==> config.mk <==
export PLATFORM = ihp-sg13g2
export DESIGN_NAME = matmul_tile_sequencer
export DESIGN_NICKNAME = d
export VERILOG_FILES = /design/src/rtl/matmul_tile_sequencer.sv
export SDC_FILE = /design/constraint.sdc
export NUM_CORES = 1
export LEC_CHECK = 0
export BUFFER_PORTS_ARGS = -buffer_cell sg13g2_buf_2
export CAP_MARGIN = 20
export CELL_PAD_IN_SITES_DETAIL_PLACEMENT = 0
export CELL_PAD_IN_SITES_GLOBAL_PLACEMENT = 2
export CORE_MARGIN = 24
export CORE_UTILIZATION = 37
export DETAILED_ROUTE_END_ITERATION = 16
export PLACE_DENSITY_LB_ADDON = 0.1
export RECOVER_POWER = 50
export SLEW_MARGIN = 10
export SYNTH_ARGS = -nofsm -noshare
export SYNTH_HDL_FRONTEND = slang
export SYNTH_SLANG_ARGS = --single-unit
export TNS_END_PERCENT = 30
==> constraint.sdc <==
create_clock -name clk -period 2.6 [get_ports clk]
set_input_delay 0.52 -clock clk [delete_from_list [all_inputs] [get_ports clk]]
set_output_delay 0.52 -clock clk [all_outputs]
set_load 0.03 [all_outputs]
==> src/rtl/matmul_tile_sequencer.sv <==
// Sequences an M x N x (K_TILES*ARRAY_SIZE) matmul: one A/B read pair per cycle, tag-aligned
// accumulation of adder-tree sums across K tiles, one clamped output word per element.
module matmul_tile_sequencer #(
  parameter int DATA_WIDTH = 16,
  parameter int ACC_WIDTH  = 32,
  parameter int DIM_W      = 6,
  parameter int ADDR_W     = 12,
  parameter int PIPE_LAT   = 8,
  parameter bit SATURATE   = 1'b1
) (
  input  logic                  clk,
  input  logic                  rst,
  input  logic                  start,
  input  logic [DIM_W-1:0]      cfg_m,
  input  logic [DIM_W-1:0]      cfg_n,
  input  logic [DIM_W-1:0]      cfg_k_tiles,
  output logic                  busy,
  output logic                  done,
  output logic                  cfg_err,
  output logic                  en_a,
  output logic                  en_b,
  output logic [ADDR_W-1:0]     addr_a,
  output logic [ADDR_W-1:0]     addr_b,
  input  logic [DATA_WIDTH-1:0] tree_result,
  output logic                  en_out,
  output logic                  we_out,
  output logic [ADDR_W-1:0]     addr_out,
  output logic [DATA_WIDTH-1:0] dout_out
);

  typedef enum logic [1:0] {IDLE, RUN, DRAIN, DONE} state_t;

  typedef struct packed {
    logic              vld;
    logic              first;
    logic              last;
    logic [ADDR_W-1:0] oaddr;
  } tag_t;

  localparam logic signed [ACC_WIDTH-1:0] SAT_MAX =
    {{(ACC_WIDTH-DATA_WIDTH+1){1'b0}}, {(DATA_WIDTH-1){1'b1}}};
  localparam logic signed [ACC_WIDTH-1:0] SAT_MIN = ~SAT_MAX;

  state_t state, state_nxt;

  logic [DIM_W-1:0]  m_q, n_q, k_q, i_q, j_q, t_q;
  logic [ADDR_W-1:0] a_base, addr_a_q, addr_b_q, oaddr_q;
  logic              cfg_zero, accept, t_end, j_end, i_end, pipe_busy;

  tag_t tag_in, tag_out;
  tag_t pipe [PIPE_LAT];

  logic signed [ACC_WIDTH-1:0] acc, acc_nxt, tr_ext;
  logic [DATA_WIDTH-1:0]       wr_dat;

  assign cfg_zero = (cfg_m == '0) || (cfg_n == '0) || (cfg_k_tiles == '0);
  assign accept   = (state == IDLE) && start;
  assign t_end    = (t_q == k_q - 1'b1);
  assign j_end    = (j_q == n_q - 1'b1);
  assign i_end    = (i_q == m_q - 1'b1);

  assign busy   = (state != IDLE);
  assign done   = (state == DONE);
  assign en_a   = (state == RUN);
  assign en_b   = en_a;
  assign addr_a = addr_a_q;
  assign addr_b = addr_b_q;
  assign we_out = en_out;

  always_comb begin
    state_nxt = state;
    case (state)
      IDLE:    if (start) state_nxt = cfg_zero ? DONE : RUN;
      RUN:     if (t_end && j_end && i_end) state_nxt = DRAIN;
      DRAIN:   if (!pipe_busy) state_nxt = DONE;
      DONE:    state_nxt = IDLE;
      default: state_nxt = IDLE;
    endcase
  end

  always_ff @(posedge clk) begin
    if (rst) state <= IDLE;
    else     state <= state_nxt;
  end

  // Loop counters; addresses advance by increments only (A rewinds to row base, B/out run on).
  always_ff @(posedge clk) begin
    if (rst) begin
      {m_q, n_q, k_q, i_q, j_q, t_q} <= '0;
      {a_base, addr_a_q, addr_b_q, oaddr_q} <= '0;
      cfg_err <= 1'b0;
    end else begin
      cfg_err <= accept && cfg_zero;
      if (accept) begin
        m_q <= cfg_m;
        n_q <= cfg_n;
        k_q <= cfg_k_tiles;
        {i_q, j_q, t_q} <= '0;
        {a_base, addr_a_q, addr_b_q, oaddr_q} <= '0;
      end else if (state == RUN) begin
        if (!t_end) begin
          t_q      <= t_q + 1'b1;
          addr_a_q <= addr_a_q + 1'b1;
          addr_b_q <= addr_b_q + 1'b1;
        end else begin
          t_q     <= '0;
          oaddr_q <= oaddr_q + 1'b1;
          if (!j_end) begin
            j_q      <= j_q + 1'b1;
            addr_a_q <= a_base;
            addr_b_q <= addr_b_q + 1'b1;
          end else begin
            j_q      <= '0;
            i_q      <= i_q + 1'b1;
            a_base   <= addr_a_q + 1'b1;
            addr_a_q <= addr_a_q + 1'b1;
            addr_b_q <= '0;
          end
        end
      end
    end
  end

  always_comb begin
    tag_in.vld   = (state == RUN);
    tag_in.first = (t_q == '0);
    tag_in.last  = t_end;
    tag_in.oaddr = oaddr_q;
  end

  always_ff @(posedge clk) begin
    if (rst) begin
      for (int s = 0; s < PIPE_LAT; s++) pipe[s] <= '0;
    end else begin
      pipe[0] <= tag_in;
      for (int s = 1; s < PIPE_LAT; s++) pipe[s] <= pipe[s-1];
    end
  end

  always_comb begin
    pipe_busy = 1'b0;
    for (int s = 0; s < PIPE_LAT; s++) pipe_busy = pipe_busy | pipe[s].vld;
  end

  assign tag_out = pipe[PIPE_LAT-1];
  assign tr_ext  = ACC_WIDTH'($signed(tree_result));
  assign acc_nxt = tag_out.first ? tr_ext : acc + tr_ext;

  always_comb begin
    wr_dat = acc_nxt[DATA_WIDTH-1:0];
    if (SATURATE) begin
      if (acc_nxt > SAT_MAX)      wr_dat = SAT_MAX[DATA_WIDTH-1:0];
      else if (acc_nxt < SAT_MIN) wr_dat = SAT_MIN[DATA_WIDTH-1:0];
    end
  end

  // Output word is registered from the same acc_nxt that updates the accumulator.
  always_ff @(posedge clk) begin
    if (rst) begin
      acc      <= '0;
      en_out   <= 1'b0;
      addr_out <= '0;
      dout_out <= '0;
    end else begin
      if (tag_out.vld) acc <= acc_nxt;
      en_out <= tag_out.vld && tag_out.last;
      if (tag_out.vld && tag_out.last) begin
        addr_out <= tag_out.oaddr;
        dout_out <= wr_dat;
      end
    end
  end

endmodule

# ---- After elaboration in Yosys (flattened, before gate mapping)
# Memories as Yosys holds them, arrays and structs flattened.
# Cells that the tools add are included.
dict set report totals {
  elab_cells 95
  n_memories 1
  register_bits 148
  ram_bits 120
  input_bits 37
}
dict set report op_classes {
  n_reduce_logical 17
  order_cmp 2
  bitwise_logic 15
  n_addsub 10
  n_mux 25
  n_eq_ne 9
}
# memory words word_bits rd rd_clocked_by_memory_dff write_ports line
set memory_table {}
lappend memory_table {pipe 8 15 8 0 8 51} ;# tag_t pipe [PIPE_LAT];
# op count
set ops {}
lappend ops {{2-to-1 mux 15 bit} 8}
lappend ops {{2-to-1 mux 12 bit} 4}
lappend ops {{adder 12 x 1 -> 12 bit, second input constant} 3}
lappend ops {{adder 32 x 16 -> 32 bit} 1}
lappend ops {{> comparator 32 x 16 -> 1 bit, second input constant} 1}
lappend ops {{< comparator 32 x 16 -> 1 bit, second input constant} 1}
lappend ops {{2-to-1 mux 16 bit} 2}
lappend ops {{2-to-1 mux 32 bit} 1}
lappend ops {{zero test 6 bit} 4}
lappend ops {{adder 6 x 1 -> 6 bit, second input constant} 3}
lappend ops {{== test 6 bit} 3}
lappend ops {{subtractor 6 x 1 -> 6 bit, second input constant} 3}
lappend ops {{OR 1 bit} 15}
lappend ops {{2-to-1 mux 6 bit} 2}
lappend ops {{2-to-1 mux 2 bit} 4}
lappend ops {{case mux 2 bit (4 select lines)} 1}
lappend ops {{AND reduction 3 bit} 2}
lappend ops {{logical AND 1 bit} 5}
lappend ops {{== test 2 bit, second input constant} 2}
lappend ops {{inequality test 2 bit, second input constant} 2}
lappend ops {{2-to-1 mux 1 bit} 3}
lappend ops {{== test 2 x 1 -> 1 bit, second input constant} 1}
lappend ops {{zero test 2 bit} 1}
lappend ops {{logical OR 1 bit} 2}
lappend ops {{4 further kinds} 4}

# ---- Longest topological paths before layout
# Gate-level depths: netlist (run 1).
dict set report logic_depth {
  ltp_word 9
  ltp_mapped 17
}

# ---- Worst setup path before layout (run 1)
# Ideal clock, no wire load.
dict set report synth_path {
  path_kind {input port to flip-flop}
  from {in tree_result[11]}
  to {reg dout_out[10]}
  setup_slack_ns 0.163
  required_time_ns 2.478
  arrival_ns 2.315
  stages 14
  path_buffers 4
  cell_sequence {buf_1 or2_1 a221oi_1 o21ai_1 buf_1 a221oi_1 mux2_1 or4_1 nor4_2 nand4_1 buf_4 buf_16 o21ai_1 o21ai_1}
}
dict set report synth_via {
  elab_chain_len 5
  elab_cells_between_ends 6
}
# element line
set synth_rtl {}
lappend synth_rtl {{from (decl)} 24} ;# input logic [DATA_WIDTH-1:0] tree_result,
lappend synth_rtl {{adder 32 x 16 -> 32 bit} 147} ;# assign acc_nxt = tag_out.first ? tr_ext : acc + tr_ext;
lappend synth_rtl {{2-to-1 mux 32 bit *} 147}
lappend synth_rtl {{< comparator 32 x 16 -> 1 bit} 153} ;# else if (acc_nxt < SAT_MIN) wr_dat = SAT_MIN[DATA_WIDTH-1:0];
lappend synth_rtl {{2-to-1 mux 16 bit} 153}
lappend synth_rtl {{2-to-1 mux 16 bit *} 152} ;# if (acc_nxt > SAT_MAX) wr_dat = SAT_MAX[DATA_WIDTH-1:0];
lappend synth_rtl {{to (signal assigned)} 169} ;# dout_out <= wr_dat;
lappend synth_rtl {{to (decl)} 28} ;# output logic [DATA_WIDTH-1:0] dout_out
# Mark *: on every way between the ends. The rest lies on a longest branch, timed or not.
# A chain may end at the register's enable or synchronous reset.

# ---- Worst setup path in the final report (run 1)
dict set report layout_path {
  from {in tree_result[7]}
  to {reg dout_out[1]}
}
# Same word-level chain as after synthesis.

==> flow_summary_export.csv, run 1 <==
group,metric,value,unit
outcome,status,"finished, final reports clean",
clock_tree,tritoncts,"built",
critical_path,cp_slowest_stage_delay,250,ps
detailed_routing,postRouteAntennaNets,0,
detailed_routing,drc,0,
logic_synthesis,synth_compound_area_share,12.86,%
detailed_routing,dr.pass1.iters,5,
floorplanning,num_io_pins,96,
critical_path,cp_top_family,"simple AND/OR/NAND/NOR gates",
sta,setup_ws,93.48,ps
global_routing,grt_pass1_vias,11510,
logic_synthesis,syn_area,25250,sq um
cells_and_area,drive_gt1_share,6.554,%
detailed_routing,vias_per_cell,5.412,
global_routing,grt_antenna_before_repair,0,
power_and_ir_drop,ir_drop,3.451,mV
floorplanning,start_util,37.62,%
detailed_routing,drt_iter0_drc,444,
logic_synthesis,yosysSeqAreaShare,52.01,%
critical_path,worstPathArrival,2690,ps
cells_and_area,diodes,0,
sta,hold_viol,0,
floorplanning,row_count,68,
sta,period_share,96.40,%
clock_tree,clock-sinks,268,
power_and_ir_drop,p_leak,2.393,uW
critical_path,crit_buf_inv,6,
clock_tree,clockBufferDepth,3,
placement,dp_hpwl,38.14,mm
cells_and_area,multi_input_area,10820,sq um
cells_and_area,register_area,13140,sq um
cells_and_area,fin_nets,2107,
critical_path,crit_path_end_kind,"flip-flop",
clock_tree,numCtsBuffers,43,
detailed_routing,wl_per_cell,23.45,um
hold_path,hp-class,"flip-flop to flip-flop",
critical_path,crit_fanout,7,
cells_and_area,areaGrowthSynthToFinish,22.48,%
floorplanning,fp.dieW,309.2,um
cells_and_area,fillCellCount,4066,
clock_tree,clk_pin_slew,30,ps
placement,place_ws,-207.0,ps
global_routing,grt_pass1_wl,76.21,mm
logic_synthesis,synth_seq_cells,268,
sta,drv_fanout,0,
critical_path,start_kind,"input port",
critical_path,crit_type,"input port to flip-flop",
floorplanning,tapcell.inserted,0,
sta,setup_viol,0,
logic_synthesis,synth_comb_area_leader,"simple AND/OR/NAND/NOR gates",
critical_path,cp.required,2780,ps
cells_and_area,post-route-util,46.07,%
power_and_ir_drop,power_density,324.6,nW/um^2
logic_synthesis,synthMuxAreaShare,1.222,%
logic_synthesis,syn_avg_cell_area,16.19,sq um
sta,maxSlewHeadroom,82.91,%
logic_synthesis,synth_flop_cell,"dfrbpq_1",
sta,maxSlewViolCount,0,
detailed_routing,vias,11230,
sta,min_period,2507,ps
global_routing,grt_overflow,0,
floorplanning,die_y,309.2,um
detailed_routing,totalWireLength,48.66,mm
logic_synthesis,yosys.area_share.simple,23.87,%
floorplanning,core_area,67120,sq um
sta,worst_pin_slew,428.4,ps
global_routing,grt_max_degree,9,
placement,gp_congestion,0.5157,
floorplanning,die-area,95620,sq um
clock_tree,root_buffer,"buf_8",
global_routing,grt_use_total,6.695,%
sta,fmax,399.0,MHz
logic_synthesis,synth_cell_type_count,35,
clock_tree,clk_latency,310,ps
critical_path,worst_path_max_delay_cell,"nand4_1",
sta,clock_skew,15.81,ps
logic_synthesis,synth-xor-area-share,4.772,%
logic_synthesis,syn_inst,1559,
clock_tree,cts_max_level,3,
critical_path,cp_cell_sequence,"buf_2, a22oi_1, o21ai_1, buf_1, a21oi_1, a221oi_1, buf_8, buf_1, mux2_1, nand4_1, or4_1, nor4_2, nand4_1, buf_8, buf_8, o21ai_1, o21ai_1",
job,drv_cap,0,
logic_synthesis,ys_warn_count,1,
placement,io_buffer_count,95,
-- report_power, final --
part	switching [uW]	internal [uW]
Combinational	387	211
Clock	1240	2480
Sequential	41.2	5680
-- cells in the mapped netlist (all sizes together) (20+ instances only) --
library cell / count / share of area (%)
a21oi: 104 / 3.7
nor2b: 149 / 5.4
dfrbpq: 268 / 52
nand2b: 37 / 1.4
and2: 39 / 1.4
nand2: 112 / 3.2
buf: 128 / 4.2
nand3: 32 / 1.1
a22oi: 52 / 2.2
nor3: 36 / 1.3
xor2: 37 / 2.1
xnor2: 46 / 2.6
inv: 47 / 1.0
o21ai: 138 / 5.0
nor4: 28 / 1.3
nor2: 167 / 4.8
a21o: 20 / 1.0
-- area by class of cell --
| type | count | area share (%) |
|---|---|---|
| Multi-Input combinational cell | 1115 | 35.00 |
| Clock buffer | 49 | 6.554 |
| Inverter | 47 | 0.8273 |
| Timing Repair Buffer | 327 | 8.801 |
| Clock inverter | 1 | 0.03521 |
| Tie cell | 268 | 6.290 |
| Sequential cell | 268 | 42.49 |
-- sequential cells by signal (all words and copies together) (netlist names) --
name,flops
n_q,6
dout_out,16
t_q,6
a_base,12
m_q,6
k_q,6
cfg_err,1
en_out,1
state,2
addr_a,12
addr_out,12
acc,32
i_q,6
addr_b,12
j_q,6
pipe,120
oaddr_q,12
-- metal layers --
layer	wire length [um]	track usage (%)	share of wire, %
Metal4	899	0	1.8
Metal5	0	0	0
Metal3	22030	11.05	45
Metal2	25730	16.22	53
-- worst paths after layout --
check / start / to / slack [ps] / cells past startpoint
setup / recovery: tree_result[7] / dout_out[1] / 90 / 17
hold / removal: pipe[3][11] / pipe[4][11] / 250 / 1
hold reg to reg: pipe[3][11] / pipe[4][11] / 250 / 1
setup reg to reg: acc[8] / dout_out[1] / 150 / 16
-- logic make-up after synthesis --
logic type | Yosys count
AO/OA/AOI/OAI | 330
XOR/XNOR | 83
buffers and inverters | 175
flip-flops | 268
multiplexers | 17
other | 1
AND/OR/NAND/NOR | 685
-- stage by stage --
| step | hold WS, ps | power (uW) | instance area [sq um] | cells | setup TNS [ps] |
|---|---|---|---|---|---|
| after global placement | 246.9 | 6357 | 28780 | 2014 | -2219 |
| after CTS | 250.2 | 10120 | 30820 | 2064 | 0 |
| after global routing | 255.9 | 10360 | 30920 | 2075 | -113.0 |
| after floorplan | 246.4 | 6153 | 27190 | 1826 | 0 |
| after detailed placement | 247.8 | 6357 | 28780 | 2014 | -2798 |
| final | 247.5 | 10040 | 30920 | 2075 | 0 |
-- timing repair --
action,in CTS,in global routing
setup buffers,0,11
gates resized for setup,0,18
setup endpoints to repair,0,14
hold buffers,0,0
-- layout by cell type, fill, tap and decap left out, types with 4 or more instances in the layout --
cell type and instances:
nand3b_1 9, nor4_1 25, nand2_1 112, buf_1 259
tiehi 268, nand2b_1 36, xor2_1 37, or4_1 9
xnor2_1 46, buf_2 53, and2_1 39, buf_4 4
inv_1 47, and3_1 11, nand3_1 32, nor2_1 164
and4_1 6, buf_16 42, buf_8 18, a22oi_1 52
or2_1 18, a21o_1 20, nor2b_1 148, or3_1 11
dfrbpq_2 6, dfrbpq_1 262, mux2_1 17, a21oi_1 104
a221oi_1 16, nand4_1 19, o21ai_1 138, nor3_1 34
Power figures use the tool's default switching activity.
==> inputs of run 2 (changes only) <==
--- a/config.mk
+++ b/config.mk
@@ -5,12 +5,13 @@
 export SDC_FILE = /design/constraint.sdc
 export NUM_CORES = 1
 export LEC_CHECK = 0
+export ABC_AREA = 1
 export BUFFER_PORTS_ARGS = -buffer_cell sg13g2_buf_2
 export CAP_MARGIN = 20
 export CELL_PAD_IN_SITES_DETAIL_PLACEMENT = 0
 export CELL_PAD_IN_SITES_GLOBAL_PLACEMENT = 2
 export CORE_MARGIN = 24
-export CORE_UTILIZATION = 37
+export CORE_UTILIZATION = 36
 export DETAILED_ROUTE_END_ITERATION = 16
 export PLACE_DENSITY_LB_ADDON = 0.1
 export RECOVER_POWER = 50
@@ -18,4 +19,4 @@
 export SYNTH_ARGS = -nofsm -noshare
 export SYNTH_HDL_FRONTEND = slang
 export SYNTH_SLANG_ARGS = --single-unit
-export TNS_END_PERCENT = 30
+export TNS_END_PERCENT = 1
==> flow_summary_export.csv, run 2 <==
group,metric,value,unit
sta,setup_ws,-773.0,ps
clock_tree,tritoncts,"built",
cells_and_area,fillCellCount,3841,
floorplanning,num_io_pins,96,
global_routing,grt_pass1_wl,64.99,mm
logic_synthesis,synth_most_common_cell,"dfrbpq_1",
detailed_routing,vias_per_cell,4.917,
floorplanning,tapcell.inserted,0,
sta,drv_fanout,0,
detailed_routing,vias,9928,
detailed_routing,wl_per_cell,20.18,um
global_routing,grt_use_total,5.981,%
detailed_routing,dr.pass1.iters,5,
placement,gp_congestion,0.4661,
floorplanning,die_y,301.1,um
critical_path,crit_path_end_kind,"flip-flop",
clock_tree,clock-sinks,268,
global_routing,grt_pass1_vias,10290,
job,drv_cap,0,
critical_path,cp_slowest_stage_delay,140,ps
sta,final.setup.tns,-12470,ps
outcome,violations,"negative setup slack",
floorplanning,die-area,90660,sq um
critical_path,worst_path_max_delay_cell,"o21ai_1",
placement,dp_hpwl,31.36,mm
power_and_ir_drop,p_leak,2.237,uW
power_and_ir_drop,ir_drop,7.477,mV
critical_path,start_kind,"input port",
detailed_routing,wirelength_metal2,23.65,mm
logic_synthesis,syn_area,23060,sq um
global_routing,grt_max_degree,9,
hold_path,hp-class,"flip-flop to flip-flop",
logic_synthesis,yosysSeqAreaShare,56.93,%
detailed_routing,drt_iter0_drc,410,
critical_path,crit_end,"dout_out[2]",
floorplanning,row_count,66,
logic_synthesis,yosys.area.top_type,"dfrbpq_1",
sta,rsz0062_at_grt,"yes",
logic_synthesis,synth_seq_cells,268,
sta,period_share,129.7,%
sta,maxSlewHeadroom,85.93,%
global_routing,grt_overflow,0,
detailed_routing,wl_metal4,383,um
cells_and_area,fin_nets,2051,
critical_path,setup.worst_path.start,"tree_result[0]",
power_and_ir_drop,fin_total_pwr,10230,uW
clock_tree,clk_latency,320,ps
outcome,status,"complete, but fails checks",
floorplanning,fp.dieW,301.1,um
sta,maxSlewViolCount,0,
floorplanning,core_area,63110,sq um
cells_and_area,top_regs,"pipe x120, acc x32, dout_out x16",
logic_synthesis,synth_cell_type_count,34,
logic_synthesis,ys_warn_count,1,
clock_tree,clk_pin_slew,30,ps
critical_path,crit_type,"input port to flip-flop",
floorplanning,start_util,36.54,%
critical_path,ff2ff_path_depth,41,
cells_and_area,drive_gt1_share,9.559,%
logic_synthesis,synth_flop_cell,"dfrbpq_1",
cells_and_area,final_common_cell,"buf_1",
sta,clock_skew,18.24,ps
cells_and_area,max_flop_register,"pipe",
sta,fmax,296.5,MHz
placement,io_buffer_count,95,
logic_synthesis,netlist_top_cells_area,"dfrbpq_1 (57%), nand2_1 (6.3%), nor2b_1 (5.0%), o21ai_1 (4.4%), a21oi_1 (4.2%)",
cells_and_area,largest_reg_flops,120,
clock_tree,cts_max_level,3,
logic_synthesis,syn_inst,1413,
detailed_routing,wl_metal3,16.69,mm
logic_synthesis,synth_common_cells,"dfrbpq_1 (268), nand2_1 (200), inv_1 (159)",
clock_tree,root_buffer,"buf_8",
sta,setup_viol,22,
cells_and_area,diodes,0,
detailed_routing,totalWireLength,40.74,mm
critical_path,rrSetupSlack,-720,ps
clock_tree,clockBufferDepth,3,
clock_tree,numCtsBuffers,43,
critical_path,r2r_end,"dout_out[2]",
power_and_ir_drop,power_density,348.6,nW/um^2
cells_and_area,areaGrowthSynthToFinish,27.27,%
critical_path,worstPathArrival,3570,ps
logic_synthesis,syn_avg_cell_area,16.32,sq um
critical_path,cp.required,2800,ps
critical_path,r2r_start,"acc[1]",
critical_path,crit_top_cell,"buf_1",
sta,min_period,3373,ps
sta,hold_viol,0,
detailed_routing,drc,0,
sta,worst_pin_slew,352.9,ps
cells_and_area,layout_common_cells,"buf_1 (279), tiehi (268), dfrbpq_1 (267), nand2_1 (191), inv_1 (156)",
logic_synthesis,netlist.area_leader.share,56.93,%
global_routing,grt_antenna_before_repair,0,
detailed_routing,postRouteAntennaNets,0,
critical_path,crit_fanout,2,
[run 2: layer usage]
layer,share of wire (%),GRT usage (%),up-vias
Metal5,0.022,0,-
Metal4,0.94,0.01894,2
Metal3,41,9.249,86
Metal2,58,15.27,4175
Metal1,-,-,5665
[run 2: final cells by class]
type / count / area, sq um / area share (%)
clock inverter: 1 / 10.89 / 0.03709
clock buffer: 49 / 2027 / 6.905
tie: 268 / 1945 / 6.627
sequential: 268 / 13130 / 44.74
timing repair buffer: 354 / 2840 / 9.674
inverter: 162 / 896.3 / 3.054
multi-input combinational: 917 / 8502 / 28.97
[run 2: what timing repair did]
action,CTS,global route
setup endpoints to repair,26,37
hold buffers,0,0
resized for setup,8,36
setup buffers,43,4
pin swaps,8,11
[run 2: metrics by stage]
| step | cells | setup slack, ps | cell area [sq um] | utilization [%] | hold slack (ps) |
|---|---|---|---|---|---|
| after floorplan | 1680 | -697.5 | 25000 | - | 246.4 |
| after global placement | 1928 | -1086 | 26890 | 42.62 | 246.9 |
| after detailed placement | 1928 | -1132 | 26890 | 42.62 | 247.8 |
| after CTS | 2021 | -701.5 | 29310 | 46.44 | 238.6 |
| after global routing | 2019 | -1005 | 29350 | 46.51 | 249.6 |
| final | 2019 | -773.0 | 29350 | 46.51 | 240.0 |
[run 2: how the worst min path moves through the flow]
stage,slack (ps),cells past startpoint,from,to
after floorplan,250,1,pipe[0][0],pipe[1][0]
after global placement,250,1,pipe[3][13],pipe[4][13]
after detailed placement,250,1,pipe[5][6],pipe[6][6]
after CTS,240,1,pipe[5][4],pipe[6][4]
after global routing,250,1,pipe[5][3],pipe[6][3]
final,240,1,pipe[5][4],pipe[6][4]
[run 2: where the power goes]
| group | total, uW | switching [uW] | internal (uW) |
|---|---|---|---|
| sequential | 5760 | 48.7 | 5710 |
| combinational | 729 | 476 | 253 |
| clock | 3750 | 1260 | 2480 |
| total | 10200 | 1790 | 8440 |
[run 2: kinds of logic after synthesis]
logic type / synth area share (%)
AO/OA/AOI/OAI: 10.89
XOR/XNOR: 4.028
buffers and inverters: 6.687
flip-flops: 56.93
other: 0.03147
AND/OR/NAND/NOR: 21.44
[run 2: worst max-delay path: cells and delay by family]
kind / cells / cell delay [ps]
simple gates: 2 / 110
compound gates: 3 / 340
xor+xnor: 1 / 80
buf+inv: 36 / 2550
